$ cat src/rtl/beam_sum_accumulator.sv
// Delay-and-sum output stage: captures one NUM_CH-sample vector, sums it one channel per clock
// and emits floor(sum / NUM_CH). Optional BEAM_SUM_MASK_EN adds a per-channel enable mask.
module beam_sum_accumulator #(
   parameter int NUM_CH = 16,
   parameter int DATA_W = 19,
   parameter int IDX_W  = $clog2(NUM_CH),
   parameter int ACC_W  = DATA_W + IDX_W
) (
   input  logic                     clk,
   input  logic                     rst,
   input  logic                     in_valid,
   output logic                     in_ready,
   input  logic [NUM_CH*DATA_W-1:0] in_data,
`ifdef BEAM_SUM_MASK_EN
   input  logic [NUM_CH-1:0]        ch_mask,
`endif
   output logic                     out_valid,
   input  logic                     out_ready,
   output logic [DATA_W-1:0]        out_data,
   output logic                     busy,
   output logic [1:0]               dbg_state
);

   // Handshakes: a transfer happens on a rising clk edge where valid and ready are both 1;
   // in_ready is registered and only high in IDLE, out_valid holds until out_ready is seen.
   typedef enum logic [1:0] {
      S_IDLE   = 2'd0,
      S_ACCUM  = 2'd1,
      S_OUTPUT = 2'd2
   } state_t;

   state_t              state_q, state_d;
   logic [ACC_W-1:0]    acc_q, acc_d;
   logic [ACC_W-1:0]    acc_sum;
   logic signed [ACC_W-1:0] acc_shr;
   logic [IDX_W-1:0]    ch_idx_q, ch_idx_d;
   logic [DATA_W-1:0]   cap_q [NUM_CH];
   logic [DATA_W-1:0]   cur_sample;
   logic                in_ready_q, in_ready_d;
   logic                out_valid_q, out_valid_d;
   logic [DATA_W-1:0]   out_data_q, out_data_d;
   logic [NUM_CH-1:0]   mask;
   logic                accept;

`ifdef BEAM_SUM_MASK_EN
   assign mask = ch_mask;
`else
   assign mask = '1;
`endif

   assign accept     = in_valid && in_ready_q;
   assign cur_sample = cap_q[ch_idx_q];
   assign acc_sum    = acc_q + {{IDX_W{cur_sample[DATA_W-1]}}, cur_sample};
   // Arithmetic shift floors toward -inf, which is the required rounding.
   assign acc_shr    = $signed(acc_sum) >>> IDX_W;

   always_comb begin
      state_d     = state_q;
      acc_d       = acc_q;
      ch_idx_d    = ch_idx_q;
      out_valid_d = out_valid_q;
      out_data_d  = out_data_q;
      case (state_q)
         S_IDLE: begin
            if (accept) begin
               acc_d    = '0;
               ch_idx_d = '0;
               state_d  = S_ACCUM;
            end
         end
         S_ACCUM: begin
            acc_d    = acc_sum;
            ch_idx_d = ch_idx_q + 1'b1;
            if (ch_idx_q == IDX_W'(NUM_CH - 1)) begin
               out_data_d  = acc_shr[DATA_W-1:0];
               out_valid_d = 1'b1;
               state_d     = S_OUTPUT;
            end
         end
         S_OUTPUT: begin
            if (out_ready) begin
               out_valid_d = 1'b0;
               state_d     = S_IDLE;
            end
         end
         default: state_d = S_IDLE;
      endcase
      in_ready_d = (state_d == S_IDLE);
   end

   always_ff @(posedge clk or negedge rst) begin
      if (!rst) begin
         state_q     <= S_IDLE;
         acc_q       <= '0;
         ch_idx_q    <= '0;
         in_ready_q  <= 1'b0;
         out_valid_q <= 1'b0;
         out_data_q  <= '0;
      end else begin
         state_q     <= state_d;
         acc_q       <= acc_d;
         ch_idx_q    <= ch_idx_d;
         in_ready_q  <= in_ready_d;
         out_valid_q <= out_valid_d;
         out_data_q  <= out_data_d;
      end
   end

   // Masked-off channels are stored as zero so the accumulate path stays mask-agnostic.
   always_ff @(posedge clk or negedge rst) begin
      if (!rst) begin
         for (int c = 0; c < NUM_CH; c++) cap_q[c] <= '0;
      end else if (accept) begin
         for (int c = 0; c < NUM_CH; c++)
            cap_q[c] <= mask[c] ? in_data[c*DATA_W +: DATA_W] : '0;
      end
   end

   assign in_ready  = in_ready_q;
   assign out_valid = out_valid_q;
   assign out_data  = out_data_q;
   assign busy      = (state_q != S_IDLE);
   assign dbg_state = state_q;

endmodule

$ cat config.mk
export PLATFORM = asap7
export DESIGN_NAME = beam_sum_accumulator
export DESIGN_NICKNAME = d
export VERILOG_FILES = /design/src/rtl/beam_sum_accumulator.sv
export SDC_FILE = /design/constraint.sdc
export NUM_CORES = 1
export LEC_CHECK = 0
export BUFFER_PORTS_ARGS = -buffer_cell BUFx2_ASAP7_75t_R
export CORE_AREA = 0.5 0.5 21.8 22
export CORNER = TC
export DETAILED_ROUTE_END_ITERATION = 7
export DIE_AREA = 0 0 22.3 22.5
export PLACE_DENSITY = 0.93
export SYNTH_ARGS = -nofsm -noshare
export SYNTH_HDL_FRONTEND = slang
export SYNTH_SLANG_ARGS = --single-unit
$ cat constraint.sdc
# times in ps, capacitances in fF
create_clock -name clk -period 1300 [get_ports clk]
set_input_delay 130 -clock clk [delete_from_list [all_inputs] [get_ports clk]]
set_output_delay 130 -clock clk [all_outputs]
set_load 1 [all_outputs]
* After elaboration in Yosys (flattened, before gate mapping)
Index checks and enable logic that the tools add are counted.
** Storage, ports and cells
- Register bits :: 354
- Bits of input ports :: 308
- Output and inout port bits :: 24
- Word-level logic and storage cells :: 55
** Operators by class
- $add $sub $neg :: 2
- $lt $le $gt $ge :: 1
- Equality and inequality tests :: 6
- Multiplexer cells :: 14
- Bitwise gates (word level) :: 1
- Reductions and logical operators :: 9
** Operator list (number)
- $bmux 19 s4 :: 1
- $pmux 23 s2 :: 1
- $mux 19 :: 2
- $add 23x23->23 :: 1
- $mux 23 :: 1
- $pmux 4 s2 :: 1
- $mux 2 :: 3
- $ne 2x2->1 const B :: 3
- $pmux 2 s3 :: 1
- $reduce_bool 2->1 :: 3
- $ge 5x5->1 const B :: 1
- $not 4->5 :: 1
- $add 4x1->4 const B :: 1
- $eq 4x4->1 const B :: 1
- $logic_not 2->1 :: 2
- $mux 4 :: 1
- $reduce_and 2->1 :: 2
- $reduce_and 3->1 :: 1
- $eq 2x1->1 const B :: 1
- $eq 2x2->1 const B :: 1
- $mux 1 :: 2
- $pmux 1 s2 :: 1
- $logic_and 1x1->1 :: 1

* Depth between registers and ports, before layout
Gate-level depths: netlist (run 1).
- Word-level depth :: 6
- Gate-level depth with buffers :: 17
- Mapped depth without buffers :: 14

* Worst setup path after synthesis (run 1)
No wires, ideal clock.
- Path kind :: register to register
- Start point :: register ch_idx_q[0]
- End point :: register out_data_q[16] (netlist: out_data[16])
- Setup time :: 8.5 ps
- Arrival time :: 530.0 ps
- Required time :: 1291.5 ps
- Slack :: 761.5 ps
- Stages on the path, launching flop included :: 17
- Buffers on the path :: 4
- Clock period less this slack :: 538.5 ps
- Cells stage by stage :: DFFASRHQNx1 > BUFx6f > BUFx4f > BUFx2 > BUFx2 > OA211x2 > OR3x1 > AOI22x1 > FAx1 > INVx1 > AO211x2 > AO221x1 > NAND2x1 > AO221x1 > AO222x2 > OR3x1 > OA211x2
** On the way
- Cells in the longest elaborated chain, start to end :: 5
- Elaborated cells on any way between the ends :: 7
- Those cells by class :: add/sub (1); eq/ne (1); mux (3); bitwise (1); reduce/logical (1)
** Ends and longest elaborated chain
- start, declared :: RTL line 36 : logic [IDX_W-1:0] ch_idx_q, ch_idx_d;
- start signal, assigned :: RTL line 102 : ch_idx_q <= ch_idx_d;
- $not 4->5 (not written as such) :: RTL line 52 : assign cur_sample = cap_q[ch_idx_q];
- $bmux 19 s4 :: RTL line 52
- $mux 19 (not written as such) (2 in series) :: RTL line 52
- $add 23x23->23 :: RTL line 53 : assign acc_sum = acc_q + {{IDX_W{cur_sample[DATA_W-1]}}, cur_sample};
- end signal, assigned :: RTL line 105 : out_data_q <= out_data_d;
- end, declared :: RTL line 41 : logic [DATA_W-1:0] out_data_q, out_data_d;
Parallel ways exist; a longest one is shown, timed or not. The select of a mux whose other input is x is not followed.
A chain may end at the register's enable or synchronous reset.

* Worst setup path in the final report (run 1)
Same ends and word-level chain as after synthesis.

==> results of run 1 <==
## through the flow
stage	setup WS [ps]	hold WS [ps]	cell area (um^2)	utilization [%]	power [mW]
2_1_floorplan	762	54.8	296	-	1.81
3_3_place_gp	533	57.1	316	69.8	1.94
3_5_place_dp	523	58.1	316	69.8	1.97
4_1_cts	520	50.8	325	71.8	2.21
5_1_grt	449	34.0	326	72.0	2.29
6_report	445	39.1	326	72.0	2.24
## worst max-delay path by stage
stage,slack [ps],startpoint,end,cells after the start
2_1_floorplan,762,ch_idx_q[0],out_data[16],16
3_3_place_gp,533,ch_idx_q[0],out_data[16],16
3_5_place_dp,523,ch_idx_q[0],out_data[16],16
4_1_cts,520,ch_idx_q[0],out_data[16],16
5_1_grt,449,ch_idx_q[0],out_data[16],16
6_report,445,ch_idx_q[0],out_data[16],16
## state kept, by name, indices dropped and copies added, names as in the netlist
| name | cells |
|---|---|
| acc_q | 23 |
| cap_q | 304 |
| ch_idx_q | 4 |
| dbg_state | 2 |
| in_ready | 1 |
| out_data | 19 |
| out_valid | 1 |
## power groups by stage
stage	Clock, mW	Sequential [mW]	Combinational [mW]
after floorplan	0	0.654	1.16
after detailed placement	0	0.680	1.29
after global routing	0.251	0.683	1.36
after CTS	0.242	0.674	1.29
final	0.243	0.676	1.32
after global placement	0	0.677	1.27
## cells by family (layout without fill, tap and decap cells)
group | after synthesis | count (layout)
other cells | 1 | 354
fa+ha+maj | 9 | 9
simple gates | 658 | 658
xor+xnor | 32 | 32
buf+inv | 225 | 466
compound gates | 663 | 663
flops | 354 | 354
## cell usage in the layout (no fill, tap or decap), drive strengths merged, types with 50 or more instances in the layout
cell type,count
INV,88
NAND2,76
AND3,55
AO21,430
OA211,51
OR3,50
OA21,51
DFFASRHQN,354
AND2,138
TIEHI,354
NOR2,274
BUF,376
## routing by layer
layer	GRT usage (%)	up-vias	part of all wire (%)
M7	0	-	0
M6	0	0	0
M5	3.40	0	3.5
M4	4.15	260	16
M3	33.2	1959	51
M2	37.1	11100	29
M1	-	7407	-
## cell type report
type	count	area (um^2)	area share (%)
multi-input cells	1362	132	40.6
clock buffers	30	7.76	2.38
inverters	84	3.70	1.14
tie cells	354	15.5	4.75
repair buffers	346	26.8	8.23
clock inverters	6	1.05	0.322
well taps	158	4.61	1.41
flip-flops and latches	354	134	41.2
==> results.toml, run 1 <==
[cts]
postCtsSetupBuffers = 0
cts_tree = "done"
cts_max_level = 1
cts_resized = 0
cts_sinks = 354
clock_latency_ps = 94
path_clk_slew_ps = 19
hold_buffers = 0
cts_buffers = 20
clockRootBuffer = "BUFx8"
cts_buffer_depth = 3

[cells_and_area]
nets = 2831
drive_above_1_share_pct = 27.8
antenna_cells = 0
fill_cells = 2084
area_growth_pct = 16.0
final_cells = 2694

[hold_path]
hp-class = "input pin to async pin"

[global_route]
grt_max_degree = 190
grt_pass1_vias = 19100
track_usage_pct = 15.8
grt_pass1_wl_um = 10200
overflow = 0

[route]
drc_errors = 0
num_vias = 20700
ant_nets = 0
m2_length_um = 1990
first_pass_iters = 4
wirelength_um = 6750
first_iter_violations = 766
wl_per_cell_um = 2.51
dr_wl_m4_um = 1090
via_per_inst = 7.68
m3_length_um = 3440

[status]
violations = "max-slew violations"
outcome = "finished, violations left"

[synthesis]
synth_compound_area_share_pct = 23.7
synthesis.area_um2 = 281
syn_area_per_cell_um2 = 0.145
ys_warn_count = 1
synth_top_area_share_pct = 47.8
yosys.area.top_type = "DFFASRHQNx1"
yosysMostFrequentCell = "AO21x1"
synthTopCellsByArea = "DFFASRHQNx1 (48%), AO21x1 (13%), NOR2x1 (8.5%)"
postSynthCellCount = 1942
netlist_top_cells_count = "AO21x1 (430), DFFASRHQNx1 (354), NOR2x1 (274)"
ys_seq_elements = 354
yosys.area_share.simple_pct = 21.1
async_flop_share_pct = 100
synth_cell_types = 43
synthAdderAreaFrac_pct = 0.446
synth_ff_type = "DFFASRHQNx1"
synth-seq-area-share_pct = 47.8
synth-xor-area-share_pct = 1.83
synth_comb_area_leader = "compound AO/OA/AOI/OAI gates"

[floorplan]
placement_rows = 79
die-area_um2 = 502
start_util_pct = 62.1
die_h_um = 22.5
die_x_um = 22.3
core_um2 = 453
num_io_pins = 332

[critical_path]
critical_path.endpoint_type = "flip-flop"
reg2reg_to = "out_data[16]"
crit_path_cell_trace = "BUFx10, INVx3, BUFx3, AO21x1, AO22x1, OR3x1, AND2x2, FAx1, INVx1, AO211x2, AO221x1, NAND2x1, AO221x1, AO222x2, OR3x1, OA211x2"
crit_buf_inv = 4
r2r_start = "ch_idx_q[0]"
crit_arrival_ps = 934
slowest_delay_ps = 106
critPathMaxFanout = 189
reg2reg_depth = 16
critPathTopFamily = "buffers and inverters"
setup.worst_path.start_class = "flip-flop"
setup.worst_path.class = "flip-flop to flip-flop"
cp_slowest_cell = "INVx3"
reg2reg_slack_ps = 445
critPathRequiredTime_ps = 1379

[power_and_ir_drop]
p_clk_share_pct = 10.9
p_int_mw = 1.35
p_seq_share_pct = 30.2
total_leakage_power_nw = 206
netSwitchingFraction_pct = 39.6
ir_drop_uv = 3620
powerDensity_mw_per_mm2 = 6870
combinationalPowerShare_pct = 58.9
switching_power_mw = 0.885

[sta]
max_freq_mhz = 1170
rsz0062_at_grt = "false"
finalMaxSlewViolations = 147
timing.final.crit_share_pct = 65.8
setup_violations = 0
final-hold-violation-count = 0
tightest_slew_ps = 421
period_minus_slack_ps = 855
max_slew_margin_pct = -31.4
fin_worst_skew_ps = 12.7
tns_ps = 0

[placement]
post-place-cells = 2656
globalplace.congestion = 0.606
portBuffers = 331
hpwl_um = 4870

[flow_run]
maxCapViolations = 0
(Power assumes the default switching activity.)
==> inputs of run 2 (changes only) <==
CORE_AREA = 0.5 0.5 23.7 23.9   (was 0.5 0.5 21.8 22)
DIE_AREA = 0 0 24.2 24.4   (was 0 0 22.3 22.5)
PLACE_DENSITY = 0.85   (was 0.93)
clock period = 780 ps   (was 1300 ps; I/O delays follow)
==> results.toml, run 2 (synthesis results as in run 1) <==
[floorplan]
placement_rows = 86
die_x_um = 24.2
num_io_pins = 332
die_h_um = 24.4
core_um2 = 537
die-area_um2 = 590
start_util_pct = 52.3

[route]
num_vias = 21300
via_per_inst = 7.52
wl_per_cell_um = 2.49
wirelength_um = 7070
ant_nets = 0
drc_errors = 0
first_iter_violations = 639
first_pass_iters = 5

[critical_path]
slowest_delay_ps = 72
setup.worst_path.class = "flip-flop to flip-flop"
critPathMaxFanout = 102
crit_path_cell_trace = "BUFx10, BUFx24, AND2x2, AO21x1, AO22x1, OR3x1, AND2x2, FAx1, INVx1, AO211x2, AO221x1, NAND2x1, AO221x1, AO222x2, OR3x1, OA211x2"
critPathTopFamily = "compound AO/OA/AOI/OAI gates"
critPathRequiredTime_ps = 852
r2r_start = "ch_idx_q[0]"
crit_buf_inv = 3
crit_arrival_ps = 825
crit_start = "ch_idx_q[0]"
setup.worst_path.start_class = "flip-flop"
critical_path.endpoint_type = "flip-flop"
cp_slowest_cell = "DFFASRHQNx1"

[cells_and_area]
area_growth_pct = 19.6
postLayoutCoreUtil_pct = 62.6
largest_reg_flops = 304
antenna_cells = 0
drive_above_1_share_pct = 31.3
top_register = "cap_q"
nets = 2961
final_cells = 2839
layout_commonest_cell = "BUFx2"
layout_common_cells = "BUFx2 (460), AO21x1 (430), DFFASRHQNx1 (354), TIEHIx1 (354), NOR2x1 (274)"

[sta]
period_minus_slack_ps = 754
setup_violations = 0
finalMaxSlewViolations = 0
tightest_slew_ps = 319
max_freq_mhz = 1330
rsz0062_at_grt = "false"
tns_ps = 0
fin_worst_skew_ps = 12.7
holdWs_ps = 3.01
max_slew_margin_pct = 0.348
timing.final.crit_share_pct = 96.6
final-hold-violation-count = 0

[cts]
cts_sinks = 354
cts_buffer_depth = 3
clock_latency_ps = 97
cts_buffers = 21
cts_max_level = 1
cts_resized = 0
clockRootBuffer = "BUFx8"
path_clk_slew_ps = 19
cts_tree = "done"

[placement]
globalplace.congestion = 0.595
hpwl_um = 5010
portBuffers = 331
post-place-cells = 2674

[power_and_ir_drop]
total_leakage_power_nw = 216
powerDensity_mw_per_mm2 = 11200
combinationalPowerShare_pct = 59.0
p_seq_share_pct = 29.9
switching_power_mw = 1.48
ir_drop_uv = 5170
p_clk_share_pct = 11.1
netSwitchingFraction_pct = 39.5
p_int_mw = 2.27

[hold_path]
hp-start = "in_data[37]"
hp-class = "input pin to flip-flop"

[status]
outcome = "finished clean"

[global_route]
grt_max_degree = 189
track_usage_pct = 14.0
overflow = 0
grt_pass1_vias = 19300
grt_pass1_wl_um = 10500

[flow_run]
maxCapViolations = 0
[run 2: cell types whose count changed in the layout (fill, tap and decap cells not counted)]
cell,previous run,this run
BUFx10,6,8
CKINVDCx10,0,1
INVx3,3,1
INVx8,0,1
BUFx8,8,7
CKINVDCx11,1,0
BUFx2,332,460
CKINVDCx5p33,1,0
INVx5,2,0
INVx4,0,1
CKINVDCx6p67,0,1
BUFx3,6,10
[run 2: path summary, 6_finish.rpt]
kind | end | slack [ps] | cells past startpoint
worst min-delay path | cap_q[284] | 3 | 2
min in group asynchronous | cap_q[138] | 8 | 2
worst min register to register | cap_q[251] | 57 | 1
worst max register to register | out_data[16] | 26 | 16
max in group asynchronous | cap_q[3] | 537 | 3
worst max-delay path | out_data[16] | 26 | 16
[run 2: metal layers]
layer | routed length (um) | part of all wire (%) | vias up | global-route usage, %
M1 | - | - | 7668 | -
M6 | 0 | 0 | 2 | 0
M7 | 1 | 0.014 | - | 0
M2 | 2250 | 32 | 11600 | 33.9
M5 | 260 | 3.7 | 4 | 2.93
M3 | 3510 | 50 | 1846 | 28.7
M4 | 1050 | 15 | 266 | 3.50
[run 2: metrics by stage]
stage	setup WS [ps]	power [mW]	area (um^2)
6_report	26.3	3.75	336
5_1_grt	36.3	3.86	336
4_1_cts	134	3.71	331
3_5_place_dp	138	3.30	317
3_3_place_gp	146	3.26	317
2_1_floorplan	242	3.02	296
[run 2: final cells by class]
type                       count  area [um^2]
inverter                      84         3.70
clock buffer                  34         8.21
tap                          172         5.02
fill                        2515          201
multi-input combinational   1362          132
timing repair buffer         475         36.3
clock inverter                 4        0.933
tie                          354         15.5
sequential                   354          134
[run 2: power by group through the flow]
stage          clock network, mW  logic, mW  registers (mW)
2_1_floorplan                  0       1.93            1.09
3_3_place_gp                   0       2.13            1.12
3_5_place_dp                   0       2.17            1.13
4_1_cts                    0.417       2.18            1.12
5_1_grt                    0.433       2.29            1.14
6_report                   0.417       2.21            1.12
[run 2: repair_timing]
action	4_1_cts	5_1_grt
setup buffers	0	0
endpoints found under the hold margin	79	52
setup endpoints to repair	0	0
hold buffers	73	52
==> inputs of run 3 (changes only) <==
BUFFER_PORTS_ARGS = -buffer_cell BUFx4_ASAP7_75t_R   (was -buffer_cell BUFx2_ASAP7_75t_R)
clock period = 660 ps   (was 780 ps; I/O delays follow)
==> results.toml, run 3 (synthesis results as in run 1) <==
[cells_and_area]
multiInputGateArea_um2 = 132
largest_reg_flops = 304
area_growth_pct = 25.9
final-seq-area_um2 = 134
fill_cells = 2383
layout_common_cells = "AO21x1 (430), DFFASRHQNx1 (354), TIEHIx1 (354)"
drive_above_1_share_pct = 34.1
nets = 3073
antenna_cells = 0
top_register = "cap_q"
postLayoutCoreUtil_pct = 65.9
layout_commonest_cell = "AO21x1"

[cts]
cts_tree = "done"
cts_resized = 0
hold_buffers = 144
cts_sinks = 354
cts_buffers = 20
cts_buffer_depth = 3
cts_max_level = 1
postCtsSetupBuffers = 0
path_clk_slew_ps = 27
clock_latency_ps = 94
clockRootBuffer = "BUFx8"

[route]
m3_length_um = 3720
via_per_inst = 7.50
wirelength_um = 7330
dr_wl_m4_um = 1000
drc_errors = 0
num_vias = 22100
first_iter_violations = 696
m2_length_um = 2340
wl_per_cell_um = 2.48
first_pass_iters = 4
ant_nets = 0
highest_layer = "M5"

[sta]
fin_ws_ps = 26.2
max_freq_mhz = 1580
fin_worst_skew_ps = 10.2
finalMaxSlewViolations = 62
timing.final.crit_share_pct = 96.0
final-hold-violation-count = 2
rsz0062_at_grt = "false"
period_minus_slack_ps = 634
tightest_slew_ps = 408
setup_violations = 0
max_slew_margin_pct = -27.4
tns_ps = 0
holdWs_ps = -0.761

[flow_run]
maxCapViolations = 0

[global_route]
overflow = 0
grt_pass1_vias = 19800
track_usage_pct = 14.4
grt_max_degree = 147
grt_pass1_wl_um = 10700

[critical_path]
cp_slowest_cell = "DFFASRHQNx1"
critPathRequiredTime_ps = 729
crit_arrival_ps = 703
critPathTopFamily = "compound AO/OA/AOI/OAI gates"
slowest_delay_ps = 80
crit_path_cell_trace = "BUFx24, AND2x2, AO21x1, AO22x1, OR3x1, AND2x2, FAx1, INVx1, AO211x2, AO221x1, NAND2x1, AO221x1, AO222x2, OR3x1, OA211x2"
critPathMaxFanout = 146
setup.worst_path.start_class = "flip-flop"
crit_buf_inv = 2
critical_path.endpoint_type = "flip-flop"
setup.worst_path.class = "flip-flop to flip-flop"

[status]
outcome = "finished, violations left"
violations = "negative hold slack, max-slew violations"

[power_and_ir_drop]
total_power_mw = 4.47
total_leakage_power_nw = 240
powerDensity_mw_per_mm2 = 12600
ir_drop_uv = 4830

[floorplan]
die-area_um2 = 590
placement_rows = 86
num_io_pins = 332
die_h_um = 24.4
core_um2 = 537
start_util_pct = 52.3
die_x_um = 24.2

[hold_path]
hp-class = "input pin to flip-flop"

[placement]
hpwl_um = 5050
place_ws_ps = 66.9
portBuffers = 331
globalplace.congestion = 0.581
## run 3: cell type report
cell class                 count  area share, %
clock buffer                  31           2.23
clock inverter                 5          0.194
inverter                      84           1.05
multi-input combinational   1362           37.4
sequential                   354           37.9
tap                          172           1.42
tie                          354           4.38
timing repair buffer         588           15.4
## run 3: path summary, 6_finish.rpt
kind                              start           end  slack (ps)  depth (start not counted)
max                         ch_idx_q[0]  out_data[16]          26                         15
min in group asynchronous           rst    cap_q[103]           9                          3
max in group asynchronous           rst    cap_q[112]         419                          5
min reg2reg                  cap_q[273]    cap_q[273]          58                          1
max reg2reg                 ch_idx_q[0]  out_data[16]          26                         15
min                        in_data[169]    cap_q[150]        -0.8                          2
## run 3: through the flow
| stage | area, um^2 | std cells |
|---|---|---|
| floorplan | 296 | 2295 |
| global placement | 328 | 2682 |
| detailed placement | 328 | 2682 |
| CTS | 347 | 2862 |
| global route | 354 | 2950 |
| finish | 354 | 2950 |
## run 3: layer usage
layer / up-vias / global-route usage (%)
M1: 7891 / -
M2: 12000 / 33.8
M3: 1915 / 30.2
M4: 266 / 3.45
M5: 0 / 2.96
M6: 0 / 0
M7: - / 0
## run 3: where the power goes
| part | switching [mW] | internal [mW] |
|---|---|---|
| Sequential | 0.241 | 1.09 |
| Combinational | 1.29 | 1.37 |
| Clock | 0.226 | 0.253 |
| Total | 1.75 | 2.71 |
